`src/rtl/report_tx_pkg.sv`:
```
// Shared constants, FSM encoding and FIFO entry layout for the outbound report link.
package report_tx_pkg;

  localparam logic [1:0] ID_AIRFLOW   = 2'b00;
  localparam logic [1:0] ID_THRUSTERS = 2'b01;
  localparam logic [1:0] ID_SOLAR     = 2'b10;

  localparam logic [7:0] OP_BIN  = 8'h62;
  localparam logic [7:0] OP_FLT  = 8'h66;
  localparam logic [7:0] EOL     = 8'h0A;
  localparam logic [7:0] ID_BASE = 8'h30;

  localparam int FRAME_LEN = 12;

  typedef enum logic [2:0] {
    S_IDLE = 3'd0,
    S_HDR  = 3'd1,
    S_ID   = 3'd2,
    S_IDX  = 3'd3,
    S_VAL  = 3'd4,
    S_EOL  = 3'd5
  } state_t;

  typedef struct packed {
    logic [1:0]  id;
    logic        kind;
    logic [7:0]  index;
    logic [63:0] value;
  } entry_t;

  function automatic logic [7:0] opcode_of(input logic kind);
    return kind ? OP_FLT : OP_BIN;
  endfunction

endpackage

```
`src/rtl/report_fifo.sv`:
```
// Synchronous FIFO for pending reports; wrap is tracked by one extra pointer MSB.
module report_fifo #(
  parameter int DEPTH = 4,
  parameter int W     = 75
) (
  input  logic         clk,
  input  logic         rst,
  input  logic         push_i,
  input  logic [W-1:0] din_i,
  input  logic         pop_i,
  output logic [W-1:0] dout_o,
  output logic         full_o,
  output logic         empty_o
);

  localparam int AW = $clog2(DEPTH);

  logic [AW:0]  wr_q;
  logic [AW:0]  rd_q;
  logic [W-1:0] mem_q [DEPTH];

  always_ff @(posedge clk or negedge rst) begin
    if (!rst) begin
      wr_q <= '0;
      rd_q <= '0;
    end else begin
      if (push_i && !full_o) begin
        wr_q <= wr_q + (AW+1)'(1);
      end
      if (pop_i && !empty_o) begin
        rd_q <= rd_q + (AW+1)'(1);
      end
    end
  end

  always_ff @(posedge clk) begin
    if (push_i && !full_o) begin
      mem_q[wr_q[AW-1:0]] <= din_i;
    end
  end

  assign dout_o  = mem_q[rd_q[AW-1:0]];
  assign full_o  = (wr_q[AW] != rd_q[AW]) && (wr_q[AW-1:0] == rd_q[AW-1:0]);
  assign empty_o = (wr_q == rd_q);

endmodule

```
`src/rtl/report_tx.sv`:
```
// Round-robin report arbiter, pending FIFO and 12-byte frame serialiser towards the stdout bridge.
module report_tx
  import report_tx_pkg::*;
#(
  parameter int DEPTH = 4,
  parameter int VW    = 64,
  parameter int CNTW  = 16
) (
  input  logic            clk,
  input  logic            rst,
  input  logic [2:0]      req_valid,
  input  logic [2:0]      req_kind,
  input  logic [23:0]     req_index,
  input  logic [3*VW-1:0] req_value,
  output logic [2:0]      req_ready,
  output logic [7:0]      tx_data,
  output logic            tx_valid,
  input  logic            tx_ready,
  output logic            busy,
  output logic [CNTW-1:0] frames_sent
);

  state_t          state_q, state_d;
  logic [2:0]      cnt_q, cnt_d;
  entry_t          cur_q, cur_d;
  logic [7:0]      tx_data_q, tx_data_d;
  logic            tx_valid_q, tx_valid_d;
  logic [CNTW-1:0] frames_q, frames_d;
  logic [1:0]      rr_q, rr_d;
  logic [2:0]      grant_s;
  logic            push_s, pop_s, hs_s;
  logic            fifo_full_s, fifo_empty_s;
  entry_t          push_entry_s, fifo_dout_s;

  // First requester at or after the round-robin pointer.
  always_comb begin
    grant_s = 3'b000;
    case (rr_q)
      2'd0: begin
        if (req_valid[0]) grant_s = 3'b001;
        else if (req_valid[1]) grant_s = 3'b010;
        else if (req_valid[2]) grant_s = 3'b100;
        else grant_s = 3'b000;
      end
      2'd1: begin
        if (req_valid[1]) grant_s = 3'b010;
        else if (req_valid[2]) grant_s = 3'b100;
        else if (req_valid[0]) grant_s = 3'b001;
        else grant_s = 3'b000;
      end
      2'd2: begin
        if (req_valid[2]) grant_s = 3'b100;
        else if (req_valid[0]) grant_s = 3'b001;
        else if (req_valid[1]) grant_s = 3'b010;
        else grant_s = 3'b000;
      end
      default: grant_s = 3'b000;
    endcase
  end

  // Full is taken before any same-cycle pop, so a freeing EOL pop cannot admit a push.
  assign req_ready = (rst && !fifo_full_s) ? grant_s : 3'b000;
  assign push_s    = |req_ready;

  // Entry and next pointer for the granted source.
  always_comb begin
    push_entry_s = '0;
    rr_d         = rr_q;
    case (req_ready)
      3'b001: begin
        push_entry_s = '{id: ID_AIRFLOW, kind: req_kind[0], index: req_index[7:0],
                         value: req_value[63:0]};
        rr_d = 2'd1;
      end
      3'b010: begin
        push_entry_s = '{id: ID_THRUSTERS, kind: req_kind[1], index: req_index[15:8],
                         value: req_value[127:64]};
        rr_d = 2'd2;
      end
      3'b100: begin
        push_entry_s = '{id: ID_SOLAR, kind: req_kind[2], index: req_index[23:16],
                         value: req_value[191:128]};
        rr_d = 2'd0;
      end
      default: begin
        push_entry_s = '0;
        rr_d         = rr_q;
      end
    endcase
  end

  report_fifo #(
    .DEPTH (DEPTH),
    .W     ($bits(entry_t))
  ) u_fifo (
    .clk     (clk),
    .rst     (rst),
    .push_i  (push_s),
    .din_i   (push_entry_s),
    .pop_i   (pop_s),
    .dout_o  (fifo_dout_s),
    .full_o  (fifo_full_s),
    .empty_o (fifo_empty_s)
  );

  assign hs_s = tx_valid_q && tx_ready;

  // Frame FSM: each output register holds the byte to present after the coming edge.
  always_comb begin
    state_d    = state_q;
    cnt_d      = cnt_q;
    cur_d      = cur_q;
    tx_data_d  = tx_data_q;
    tx_valid_d = tx_valid_q;
    frames_d   = frames_q;
    pop_s      = 1'b0;
    case (state_q)
      S_IDLE: begin
        if (!fifo_empty_s) begin
          pop_s      = 1'b1;
          cur_d      = fifo_dout_s;
          tx_data_d  = opcode_of(fifo_dout_s.kind);
          tx_valid_d = 1'b1;
          state_d    = S_HDR;
        end else begin
          tx_data_d  = 8'h00;
          tx_valid_d = 1'b0;
        end
      end
      S_HDR: begin
        if (hs_s) begin
          tx_data_d = ID_BASE + {6'd0, cur_q.id};
          state_d   = S_ID;
        end else begin
          state_d = S_HDR;
        end
      end
      S_ID: begin
        if (hs_s) begin
          tx_data_d = cur_q.index;
          state_d   = S_IDX;
        end else begin
          state_d = S_ID;
        end
      end
      S_IDX: begin
        if (hs_s) begin
          tx_data_d   = cur_q.value[63:56];
          cur_d.value = {cur_q.value[55:0], 8'h00};
          cnt_d       = 3'd0;
          state_d     = S_VAL;
        end else begin
          state_d = S_IDX;
        end
      end
      S_VAL: begin
        if (hs_s && (cnt_q == 3'd7)) begin
          tx_data_d = EOL;
          state_d   = S_EOL;
        end else if (hs_s) begin
          tx_data_d   = cur_q.value[63:56];
          cur_d.value = {cur_q.value[55:0], 8'h00};
          cnt_d       = cnt_q + 3'd1;
        end else begin
          state_d = S_VAL;
        end
      end
      S_EOL: begin
        if (hs_s && !fifo_empty_s) begin
          frames_d  = frames_q + CNTW'(1);
          pop_s     = 1'b1;
          cur_d     = fifo_dout_s;
          tx_data_d = opcode_of(fifo_dout_s.kind);
          state_d   = S_HDR;
        end else if (hs_s) begin
          frames_d   = frames_q + CNTW'(1);
          tx_data_d  = 8'h00;
          tx_valid_d = 1'b0;
          state_d    = S_IDLE;
        end else begin
          state_d = S_EOL;
        end
      end
      default: begin
        tx_data_d  = 8'h00;
        tx_valid_d = 1'b0;
        state_d    = S_IDLE;
      end
    endcase
  end

  // State, shifter, output and counter registers.
  always_ff @(posedge clk or negedge rst) begin
    if (!rst) begin
      state_q    <= S_IDLE;
      cnt_q      <= 3'd0;
      cur_q      <= '0;
      tx_data_q  <= 8'h00;
      tx_valid_q <= 1'b0;
      frames_q   <= '0;
      rr_q       <= 2'd0;
    end else begin
      state_q    <= state_d;
      cnt_q      <= cnt_d;
      cur_q      <= cur_d;
      tx_data_q  <= tx_data_d;
      tx_valid_q <= tx_valid_d;
      frames_q   <= frames_d;
      rr_q       <= rr_d;
    end
  end

  assign tx_data     = tx_data_q;
  assign tx_valid    = tx_valid_q;
  assign frames_sent = frames_q;
  assign busy        = !fifo_empty_s || (state_q != S_IDLE);

endmodule

```
`config.mk`:
```
export PLATFORM = ihp-sg13g2
export DESIGN_NAME = report_tx
export DESIGN_NICKNAME = d
export VERILOG_FILES = /design/src/rtl/report_tx_pkg.sv /design/src/rtl/report_fifo.sv /design/src/rtl/report_tx.sv
export SDC_FILE = /design/constraint.sdc
export NUM_CORES = 1
export LEC_CHECK = 0
export ABC_AREA = 1
export BUFFER_PORTS_ARGS = -buffer_cell sg13g2_buf_4
export CAP_MARGIN = 20
export CORE_MARGIN = 17
export CORE_UTILIZATION = 53
export DETAILED_ROUTE_END_ITERATION = 10
export PLACE_DENSITY = 0.78
export SLEW_MARGIN = 20
export SYNTH_ARGS = -nofsm -noshare
export SYNTH_HDL_FRONTEND = slang
export SYNTH_SLANG_ARGS = --single-unit
export TNS_END_PERCENT = 1
```
`constraint.sdc`:
```
create_clock -name clk -period 1.66 [get_ports clk]
set_clock_uncertainty 0.2 [all_clocks]
set_input_delay 0 -clock clk [delete_from_list [all_inputs] [get_ports clk]]
set_output_delay 0 -clock clk [all_outputs]
set_load 0.05 [all_outputs]
```
==> impl_metrics.json, run 1 <==
{
  "syn_inst": 2191,
  "synth_top_cell_by_area": "dfrbpq_1",
  "netlist_top_cells_count": "dfrbpq_1, nand2_1, a21oi_1",
  "overflow": 0,
  "hp-class": "input port to register",
  "portBuffers": 253,
  "switching_share_pct": 28.5,
  "wire_per_inst_microns": 30.6,
  "intPower_uw": 32300,
  "critPathMaxFanout": 5,
  "fmax_mhz": 541,
  "worstSetupPathType": "register to register",
  "setup_viol": 365,
  "hold_viol_final": 0,
  "num_rows": 70,
  "rsz0062_at_grt": "yes",
  "clkLatencyLatePin_ps": 340,
  "hpwlAfterDp_microns": 61500,
  "postRouteAntennaNets": 0,
  "cp-start-kind": "register",
  "grt_pass1_wl_microns": 145000,
  "cts_made_buffers": 61,
  "synth_area_per_cell_sq_um": 17.3,
  "root_buffer": "buf_8",
  "cap_violations": 0,
  "violations": "negative setup slack",
  "pwr-share-clk_pct": 18.2,
  "synth_area_sq_um": 37900,
  "finalCriticalPeriod_ps": 1850,
  "critPathArrivalTime_ps": 1840,
  "dp_slack_ps": -125,
  "yosysTopAreaCellShare_pct": 53.4,
  "leakage_uw": 1.68,
  "synth-seq-area-share_pct": 53.4,
  "area_growth_pct": 39.6,
  "synth_cell_types": 32,
  "fill_cells": 2537,
  "synth_seq_cells": 413,
  "fin_setup_tns_ps": -32520,
  "diodes": 0,
  "comb_power_share_pct": 35.4,
  "drc": 0,
  "power_density_nw_per_um2": 854,
  "peakVddDrop_mv": 17.1,
  "worstMarginPinSlew_ps": 394,
  "vias": 19800,
  "cts_buffer_depth": 3,
  "antenna_found_initial": 0,
  "die_area_sq_um": 90900,
  "clock_sinks": 413,
  "ys.flop_type": "dfrbpq_1",
  "drive_gt1_share_pct": 19.2,
  "synth.top_cells.by_area": "dfrbpq_1, mux2_1, a21oi_1",
  "fanout_violations": 0,
  "viasPerCell": 6.17,
  "io_pins": 254,
  "seq_power_share_pct": 46.4,
  "p_sw_uw": 12900,
  "core_sq_um": 70600,
  "cts_tree": "done",
  "whs_ps": 54.1,
  "track_usage_pct": 13.6,
  "end_kind": "register",
  "grt_max_degree": 9,
  "setup_slack_ps": -190,
  "maxSlewHeadroom_pct": 84.3,
  "status": "finished with violations",
  "htreeDepth": 3,
  "crit_required_ps": 1650,
  "die_y_microns": 302,
  "drt_iter0_drc": 1741,
  "period_share_pct": 111,
  "drt-total-wl_microns": 98000,
  "start_util_pct": 53.7,
  "slew_viol_final": 0,
  "clk_pin_slew_ps": 30,
  "synthMostInstantiatedCell": "dfrbpq_1",
  "final_nets": 3423,
  "grt_pass1_vias": 19500,
  "tap_cells": 0,
  "firstDrtPassIters": 5,
  "gp_congestion": 0.559,
  "ys_warn_count": 1,
  "dieWidth_microns": 302
}
## sequential cells by signal, summed over array words and instances (netlist names)
name and flops:
frames_sent 16, rr_q 2, u_fifo.wr_q 3, u_fifo.mem_q 300, cur_q 74, tx_data 8, cnt_q 3, u_fifo.rd_q 3
state_q 3, tx_valid 1
## power groups by stage
stage,Clock (uW),Sequential [uW],Combinational (uW)
5_1_grt,8570,21200,17200
3_3_place_gp,0,20800,13200
2_1_floorplan,0,20600,9310
3_5_place_dp,0,20900,13700
6_report,8240,21000,16000
4_1_cts,8160,20800,14900
## worst paths after layout
check	from	endpoint	slack, ps	cells past startpoint
setup / recovery	u_fifo.rd_q[0]	u_fifo.mem_q[2][74]	-190	13
hold / removal	rst	rr_q[1]	50	6
setup reg to reg	u_fifo.rd_q[0]	u_fifo.mem_q[2][74]	-190	13
hold reg to reg	u_fifo.mem_q[0][41]	u_fifo.mem_q[0][41]	90	2
max in group asynchronous	rst	frames_sent[4]	70	6
min in group asynchronous	rst	cur_q[60]	220	2
## layout make-up
type,instances,area (sq um),area share [%]
inverter,203,1140,2.15
sequential,413,20200,38.2
clock buffer,66,2780,5.24
tie,300,2180,4.11
multi-input combinational,1344,13800,26.0
timing repair buffer,875,12800,24.3
## stage by stage
step / total power [uW] / utilization [%] / instances / area, sq um
after detailed placement: 34600 / 63.8 / 2868 / 45100
after floorplan: 30000 / - / 2490 / 40100
after global placement: 34000 / 63.8 / 2868 / 45100
after global routing: 47000 / 75.0 / 3201 / 52900
after CTS: 43900 / 74.2 / 3190 / 52400
final: 45200 / 75.0 / 3201 / 52900
## logic make-up after synthesis
group                  share of synthesized area (%)
XOR/XNOR                                       0.804
AO/OA/AOI/OAI                                   13.5
other                                         0.0191
buffers and inverters                           10.7
flip-flops                                      53.4
AND/OR/NAND/NOR                                 12.2
multiplexers                                    9.52
## critical path, cell delays in order (launching register included)
cell and delay [ps]:
dfrbpq_2 200, xnor2_1 140, nand2_2 80, nor2_2 80
nor2b_2 80, nand2_2 70, nand3_1 160, buf_2 140
nand3_1 70, buf_8 110, buf_8 80, buf_2 110
nand2_1 100, o21ai_1 80
## routing by layer
metal	track usage, %	part of all wire [%]	vias to the layer above	routed length (microns)
Metal1	-	-	9303	-
Metal2	36.1	53	9284	51900
Metal3	19.0	38	1151	37400
Metal4	1.29	8.7	28	8570
Metal5	0	0.16	-	153
## layout by cell type (no fill, tap or decap), drive strengths merged, types with 155 or more instances in the layout
cell type	n
buf	716
dfrbpq	413
tiehi	300
nand2	296
a21oi	243
dlygate4sd3	225
o21ai	206
inv	203
mux2	199
nor2	155
## timing repair
item	in CTS	in global routing
gates resized for setup	88	59
endpoints found under the hold margin	333	0
hold buffers	225	0
setup buffers	31	13
pin swaps	11	12
endpoints found under the setup margin	356	385
No activity file was read; power rests on OpenSTA's default activity.
==> run 2: changes to the inputs <==
Settings changed: PLACE_DENSITY 0.78 to 0.76.
==> impl_metrics.json, run 2 (synthesized netlist as in run 1, its figures left out) <==
{
  "status": "finished with violations",
  "violations": "negative setup slack",
  "final_cell_mix": "dfrbpq_1, buf_4, tiehi",
  "critPathTopFamily": "simple AND/OR/NAND/NOR gates",
  "clk_pin_slew_ps": 30,
  "hold_viol_final": 0,
  "firstDrtPassIters": 5,
  "drive_gt1_share_pct": 20.4,
  "r2r_slack_ps": -100,
  "fanout_violations": 0,
  "overflow": 0,
  "cts_buffer_depth": 3,
  "grt_pass1_vias": 18800,
  "antenna_found_initial": 0,
  "postRouteAntennaNets": 0,
  "period_share_pct": 106,
  "slew_viol_final": 0,
  "power_density_nw_per_um2": 856,
  "path_buf_inv": 5,
  "track_usage_pct": 12.7,
  "final_nets": 3397,
  "rr_endpoint": "u_fifo.mem_q[2][34]",
  "critPathMaxFanout": 8,
  "worstSetupPathType": "register to register",
  "leakage_uw": 1.66,
  "grt_max_degree": 9,
  "drt_iter0_drc": 1263,
  "die_area_sq_um": 90900,
  "setup_viol": 189,
  "wire_per_inst_microns": 29.5,
  "total_power_uw": 45300,
  "cp_cell_sequence": "xnor2_1 -> nor2_2 -> nor2b_2 -> nand2_2 -> nand3_1 -> buf_1 -> nand3_1 -> buf_8 -> buf_16 -> buf_16 -> buf_16 -> nor2_1 -> a21oi_1",
  "largest_reg_flops": 300,
  "crit_cells": 13,
  "critPathArrivalTime_ps": 1770,
  "htreeDepth": 3,
  "critPathMostFrequentCell": "buf_16",
  "slowest_delay_ps": 200,
  "cts_tree": "done",
  "cts_made_buffers": 61,
  "portBuffers": 253,
  "worstSetupStartpoint": "u_fifo.rd_q[2]",
  "io_pins": 254,
  "crit_required_ps": 1670,
  "cp-endpoint": "u_fifo.mem_q[2][34]",
  "peakVddDrop_mv": 24.6,
  "drt-total-wl_microns": 93800,
  "start_util_pct": 53.7,
  "diodes": 0,
  "cp_slowest_cell": "dfrbpq_2",
  "clkLatencyLatePin_ps": 340,
  "r2r-start": "u_fifo.rd_q[2]",
  "die_y_microns": 302,
  "hpwlAfterDp_microns": 62000,
  "rsz0062_at_grt": "yes",
  "cap_violations": 0,
  "cp-start-kind": "register",
  "num_rows": 70,
  "grt_pass1_wl_microns": 137000,
  "area_growth_pct": 39.4,
  "dp_slack_ps": -177,
  "clock_sinks": 413,
  "core_sq_um": 70600,
  "drc": 0,
  "maxSlewHeadroom_pct": 88.9,
  "end_kind": "register",
  "finalCriticalPeriod_ps": 1760,
  "root_buffer": "buf_8",
  "fill_cells": 2665,
  "hp-class": "input port to asynchronous set/reset pin",
  "viasPerCell": 5.96,
  "worstMarginPinSlew_ps": 279,
  "vias": 18900,
  "dieWidth_microns": 302,
  "final_common_cell": "dfrbpq_1",
  "fmax_mhz": 567,
  "tap_cells": 0,
  "setup_slack_ps": -103,
  "gp_congestion": 0.561,
  "rr_worst_depth": 13
}
## run 2: per-layer routing
layer | global-route usage [%] | vias up | share of wire, % | wire, microns
Metal3 | 18.7 | 924 | 40 | 37400
Metal1 | - | 9248 | - | -
Metal2 | 32.7 | 8746 | 52 | 49200
Metal4 | 0.853 | 4 | 7.6 | 7170
Metal5 | 0 | - | 0.033 | 31
## run 2: metrics by stage
stage | hold WS [ps] | util (%) | std cells | setup TNS [ps] | area (sq um)
floorplan | -103 | - | 2490 | 0 | 40100
global placement | 71.9 | 63.5 | 2852 | -4830 | 44800
detailed placement | 62.7 | 63.5 | 2853 | -15810 | 44800
CTS | 77.3 | 73.0 | 3154 | -658 | 51500
global route | 58.1 | 74.8 | 3175 | -38970 | 52800
finish | 87.5 | 74.8 | 3175 | -8170 | 52800
## run 2: power by group
| group | internal (uW) | switching [uW] | total (uW) |
|---|---|---|---|
| logic | 7580 | 8520 | 16100 |
| clock network | 5310 | 2920 | 8230 |
| registers | 19600 | 1320 | 20900 |
## run 2: repair_timing
item / in CTS / in global routing
endpoints found under the hold margin: 332 / 0
pin swaps: 12 / 30
gates resized for setup: 40 / 177
setup buffers: 9 / 21
hold buffers: 226 / 0
endpoints found under the setup margin: 330 / 388
## run 2: area by class of cell
| type | count | area [sq um] | area share [%] |
|---|---|---|---|
| clock buffer | 66 | 2780 | 5.25 |
| timing repair buffer | 849 | 12600 | 23.9 |
| tie | 300 | 2180 | 4.12 |
| inverter | 203 | 1140 | 2.15 |
| sequential | 413 | 20200 | 38.3 |
| multi-input combinational | 1344 | 13900 | 26.3 |
## run 2: worst min-delay path by stage
stage          startpoint  slack, ps         endpoint
3_3_place_gp          rst         70  frames_sent[13]
3_5_place_dp          rst         60  frames_sent[13]
2_1_floorplan         rst       -100         cnt_q[0]
4_1_cts               rst         80  frames_sent[12]
6_report              rst         90  frames_sent[13]
5_1_grt               rst         60  frames_sent[12]
==> run 3: changes to the inputs <==
Settings changed: CELL_PAD_IN_SITES_DETAIL_PLACEMENT set to 0, CELL_PAD_IN_SITES_GLOBAL_PLACEMENT set to 1, CORE_MARGIN 17 to 18, CORE_UTILIZATION 53 to 43.
==> impl_metrics.json, run 3 (synthesized netlist as in run 1, its figures left out) <==
{
  "status": "finished with violations",
  "violations": "negative setup slack",
  "r2r-start": "u_fifo.rd_q[0]",
  "setup_slack_ps": -51.3,
  "core_sq_um": 87500,
  "worstSetupStartpoint": "u_fifo.rd_q[0]",
  "clock_sinks": 413,
  "worstSetupPathType": "register to register",
  "die_y_microns": 333,
  "hold_viol_final": 0,
  "track_usage_pct": 9.80,
  "leakage_uw": 2.61,
  "dieWidth_microns": 333,
  "hold_end": "u_fifo.wr_q[0]",
  "overflow": 0,
  "seq_power_share_pct": 45.6,
  "firstDrtPassIters": 4,
  "rr_endpoint": "u_fifo.mem_q[0][40]",
  "drt_iter0_drc": 778,
  "vias": 17500,
  "critPathMaxFanout": 7,
  "root_buffer": "buf_16",
  "finalCriticalPeriod_ps": 1710,
  "r2r_slack_ps": -50,
  "drc": 0,
  "setup_viol": 34,
  "fill_cells": 4279,
  "hpwlAfterDp_microns": 62500,
  "dr_wl_metal3_microns": 37900,
  "postRouteAntennaNets": 0,
  "maxSlewHeadroom_pct": 89.1,
  "intPower_uw": 33500,
  "cp_slowest_cell": "dfrbpq_2",
  "io_pins": 254,
  "period_share_pct": 103,
  "grt_max_degree": 9,
  "fin_setup_tns_ps": -683,
  "fanout_violations": 0,
  "grt_pass1_vias": 18500,
  "rr_worst_depth": 13,
  "pwr-share-clk_pct": 19.0,
  "drt-total-wl_microns": 84900,
  "p_sw_uw": 12100,
  "fmax_mhz": 584,
  "worstMarginPinSlew_ps": 273,
  "tap_cells": 0,
  "critPathArrivalTime_ps": 1670,
  "cts_tree": "done",
  "area_growth_pct": 41.6,
  "critPathMostFrequentCell": "buf_4",
  "peakVddDrop_mv": 11.4,
  "die_area_sq_um": 111000,
  "critPathTopFamily": "buffers and inverters",
  "num_rows": 78,
  "largest_reg_flops": 300,
  "holdPathStages": 6,
  "crit_required_ps": 1620,
  "cp-start-kind": "register",
  "htreeDepth": 3,
  "wire_per_inst_microns": 26.2,
  "metal4_length_microns": 1450,
  "clk_pin_slew_ps": 30,
  "final_cell_mix": "dfrbpq_1, buf_4, tiehi",
  "dp_slack_ps": -128,
  "slowest_delay_ps": 180,
  "portBuffers": 253,
  "wl_metal2_microns": 45500,
  "path_buf_inv": 5,
  "hp-class": "input port to register",
  "total_power_uw": 45600,
  "rsz0062_at_grt": "yes",
  "hold_path.startpoint": "rst",
  "power_density_nw_per_um2": 848,
  "diodes": 0,
  "comb_power_share_pct": 35.4,
  "cp_cell_sequence": "xnor2_1 -> nand2_2 -> nor2_2 -> nor2b_2 -> nand2_2 -> nand3_1 -> buf_4 -> nand3_1 -> buf_4 -> buf_8 -> buf_4 -> buf_8 -> mux2_1",
  "viasPerCell": 5.39,
  "start_util_pct": 43.4,
  "end_kind": "register",
  "gp_congestion": 0.548,
  "drive_gt1_share_pct": 20.0,
  "antenna_found_initial": 0,
  "clkLatencyLatePin_ps": 280,
  "slew_viol_final": 0,
  "cts_buffer_depth": 3,
  "cts_made_buffers": 61,
  "switching_share_pct": 26.5,
  "grt_pass1_wl_microns": 130000,
  "cap_violations": 0,
  "final_nets": 3463,
  "final_common_cell": "dfrbpq_1"
}
[run 3: worst reg2reg max path: cells and delay by family (launching register included)]
family | cells | stage delay (ps)
mux | 1 | 160
simple gates | 6 | 390
xor+xnor | 1 | 130
buf+inv | 5 | 530
flops | 1 | 180
[run 3: power groups by stage]
stage	combinational (uW)	sequential [uW]	clock [uW]
final	16100	20800	8670
after global routing	17700	21100	9080
after CTS	15800	20800	8730
after detailed placement	14900	20900	0
after global placement	14600	20800	0
after floorplan	9310	20600	0
[run 3: what timing repair did]
action | 4_1_cts | 5_1_grt
pin swaps | 14 | 23
hold buffers | 225 | 0
setup buffers | 14 | 26
gates resized for setup | 49 | 46
endpoints found under the hold margin | 315 | 0
endpoints found under the setup margin | 369 | 383
[run 3: how the worst max path moves through the flow]
stage | depth (start not counted) | to | slack, ps
after floorplan | 14 | u_fifo.mem_q[3][62] | 20
after global placement | 13 | cur_q[50] | -110
after detailed placement | 12 | cur_q[27] | -130
after CTS | 8 | frames_sent[15] | -30
after global routing | 14 | u_fifo.mem_q[0][68] | -140
final | 13 | u_fifo.mem_q[0][40] | -50
[run 3: per-stage QoR]
stage                     hold WS [ps]  instance area [sq um]  std cells  util (%)
final                             49.4                  53700       3241      61.4
after global routing              49.4                  53700       3241      61.4
after CTS                         21.0                  53200       3215      60.8
after detailed placement          69.8                  46000       2910      52.6
after global placement            71.0                  46000       2910      52.6
after floorplan                   -103                  40100       2490         -
[run 3: area by class of cell]
| cell class | count | area, sq um | area share, % |
|---|---|---|---|
| Sequential cell | 413 | 20200 | 37.7 |
| Multi-Input combinational cell | 1344 | 13700 | 25.5 |
| Timing Repair Buffer | 915 | 13500 | 25.1 |
| Clock buffer | 66 | 2970 | 5.53 |
| Tie cell | 300 | 2180 | 4.05 |
| Inverter | 203 | 1140 | 2.12 |
[run 3: layer usage]
layer   share of wire, %  track usage, %  up-vias
Metal1                 -               -     9405
Metal2                54            23.8     7842
Metal3                45            16.0      235
Metal4               1.7           0.187        0
Metal5                 0               0        -
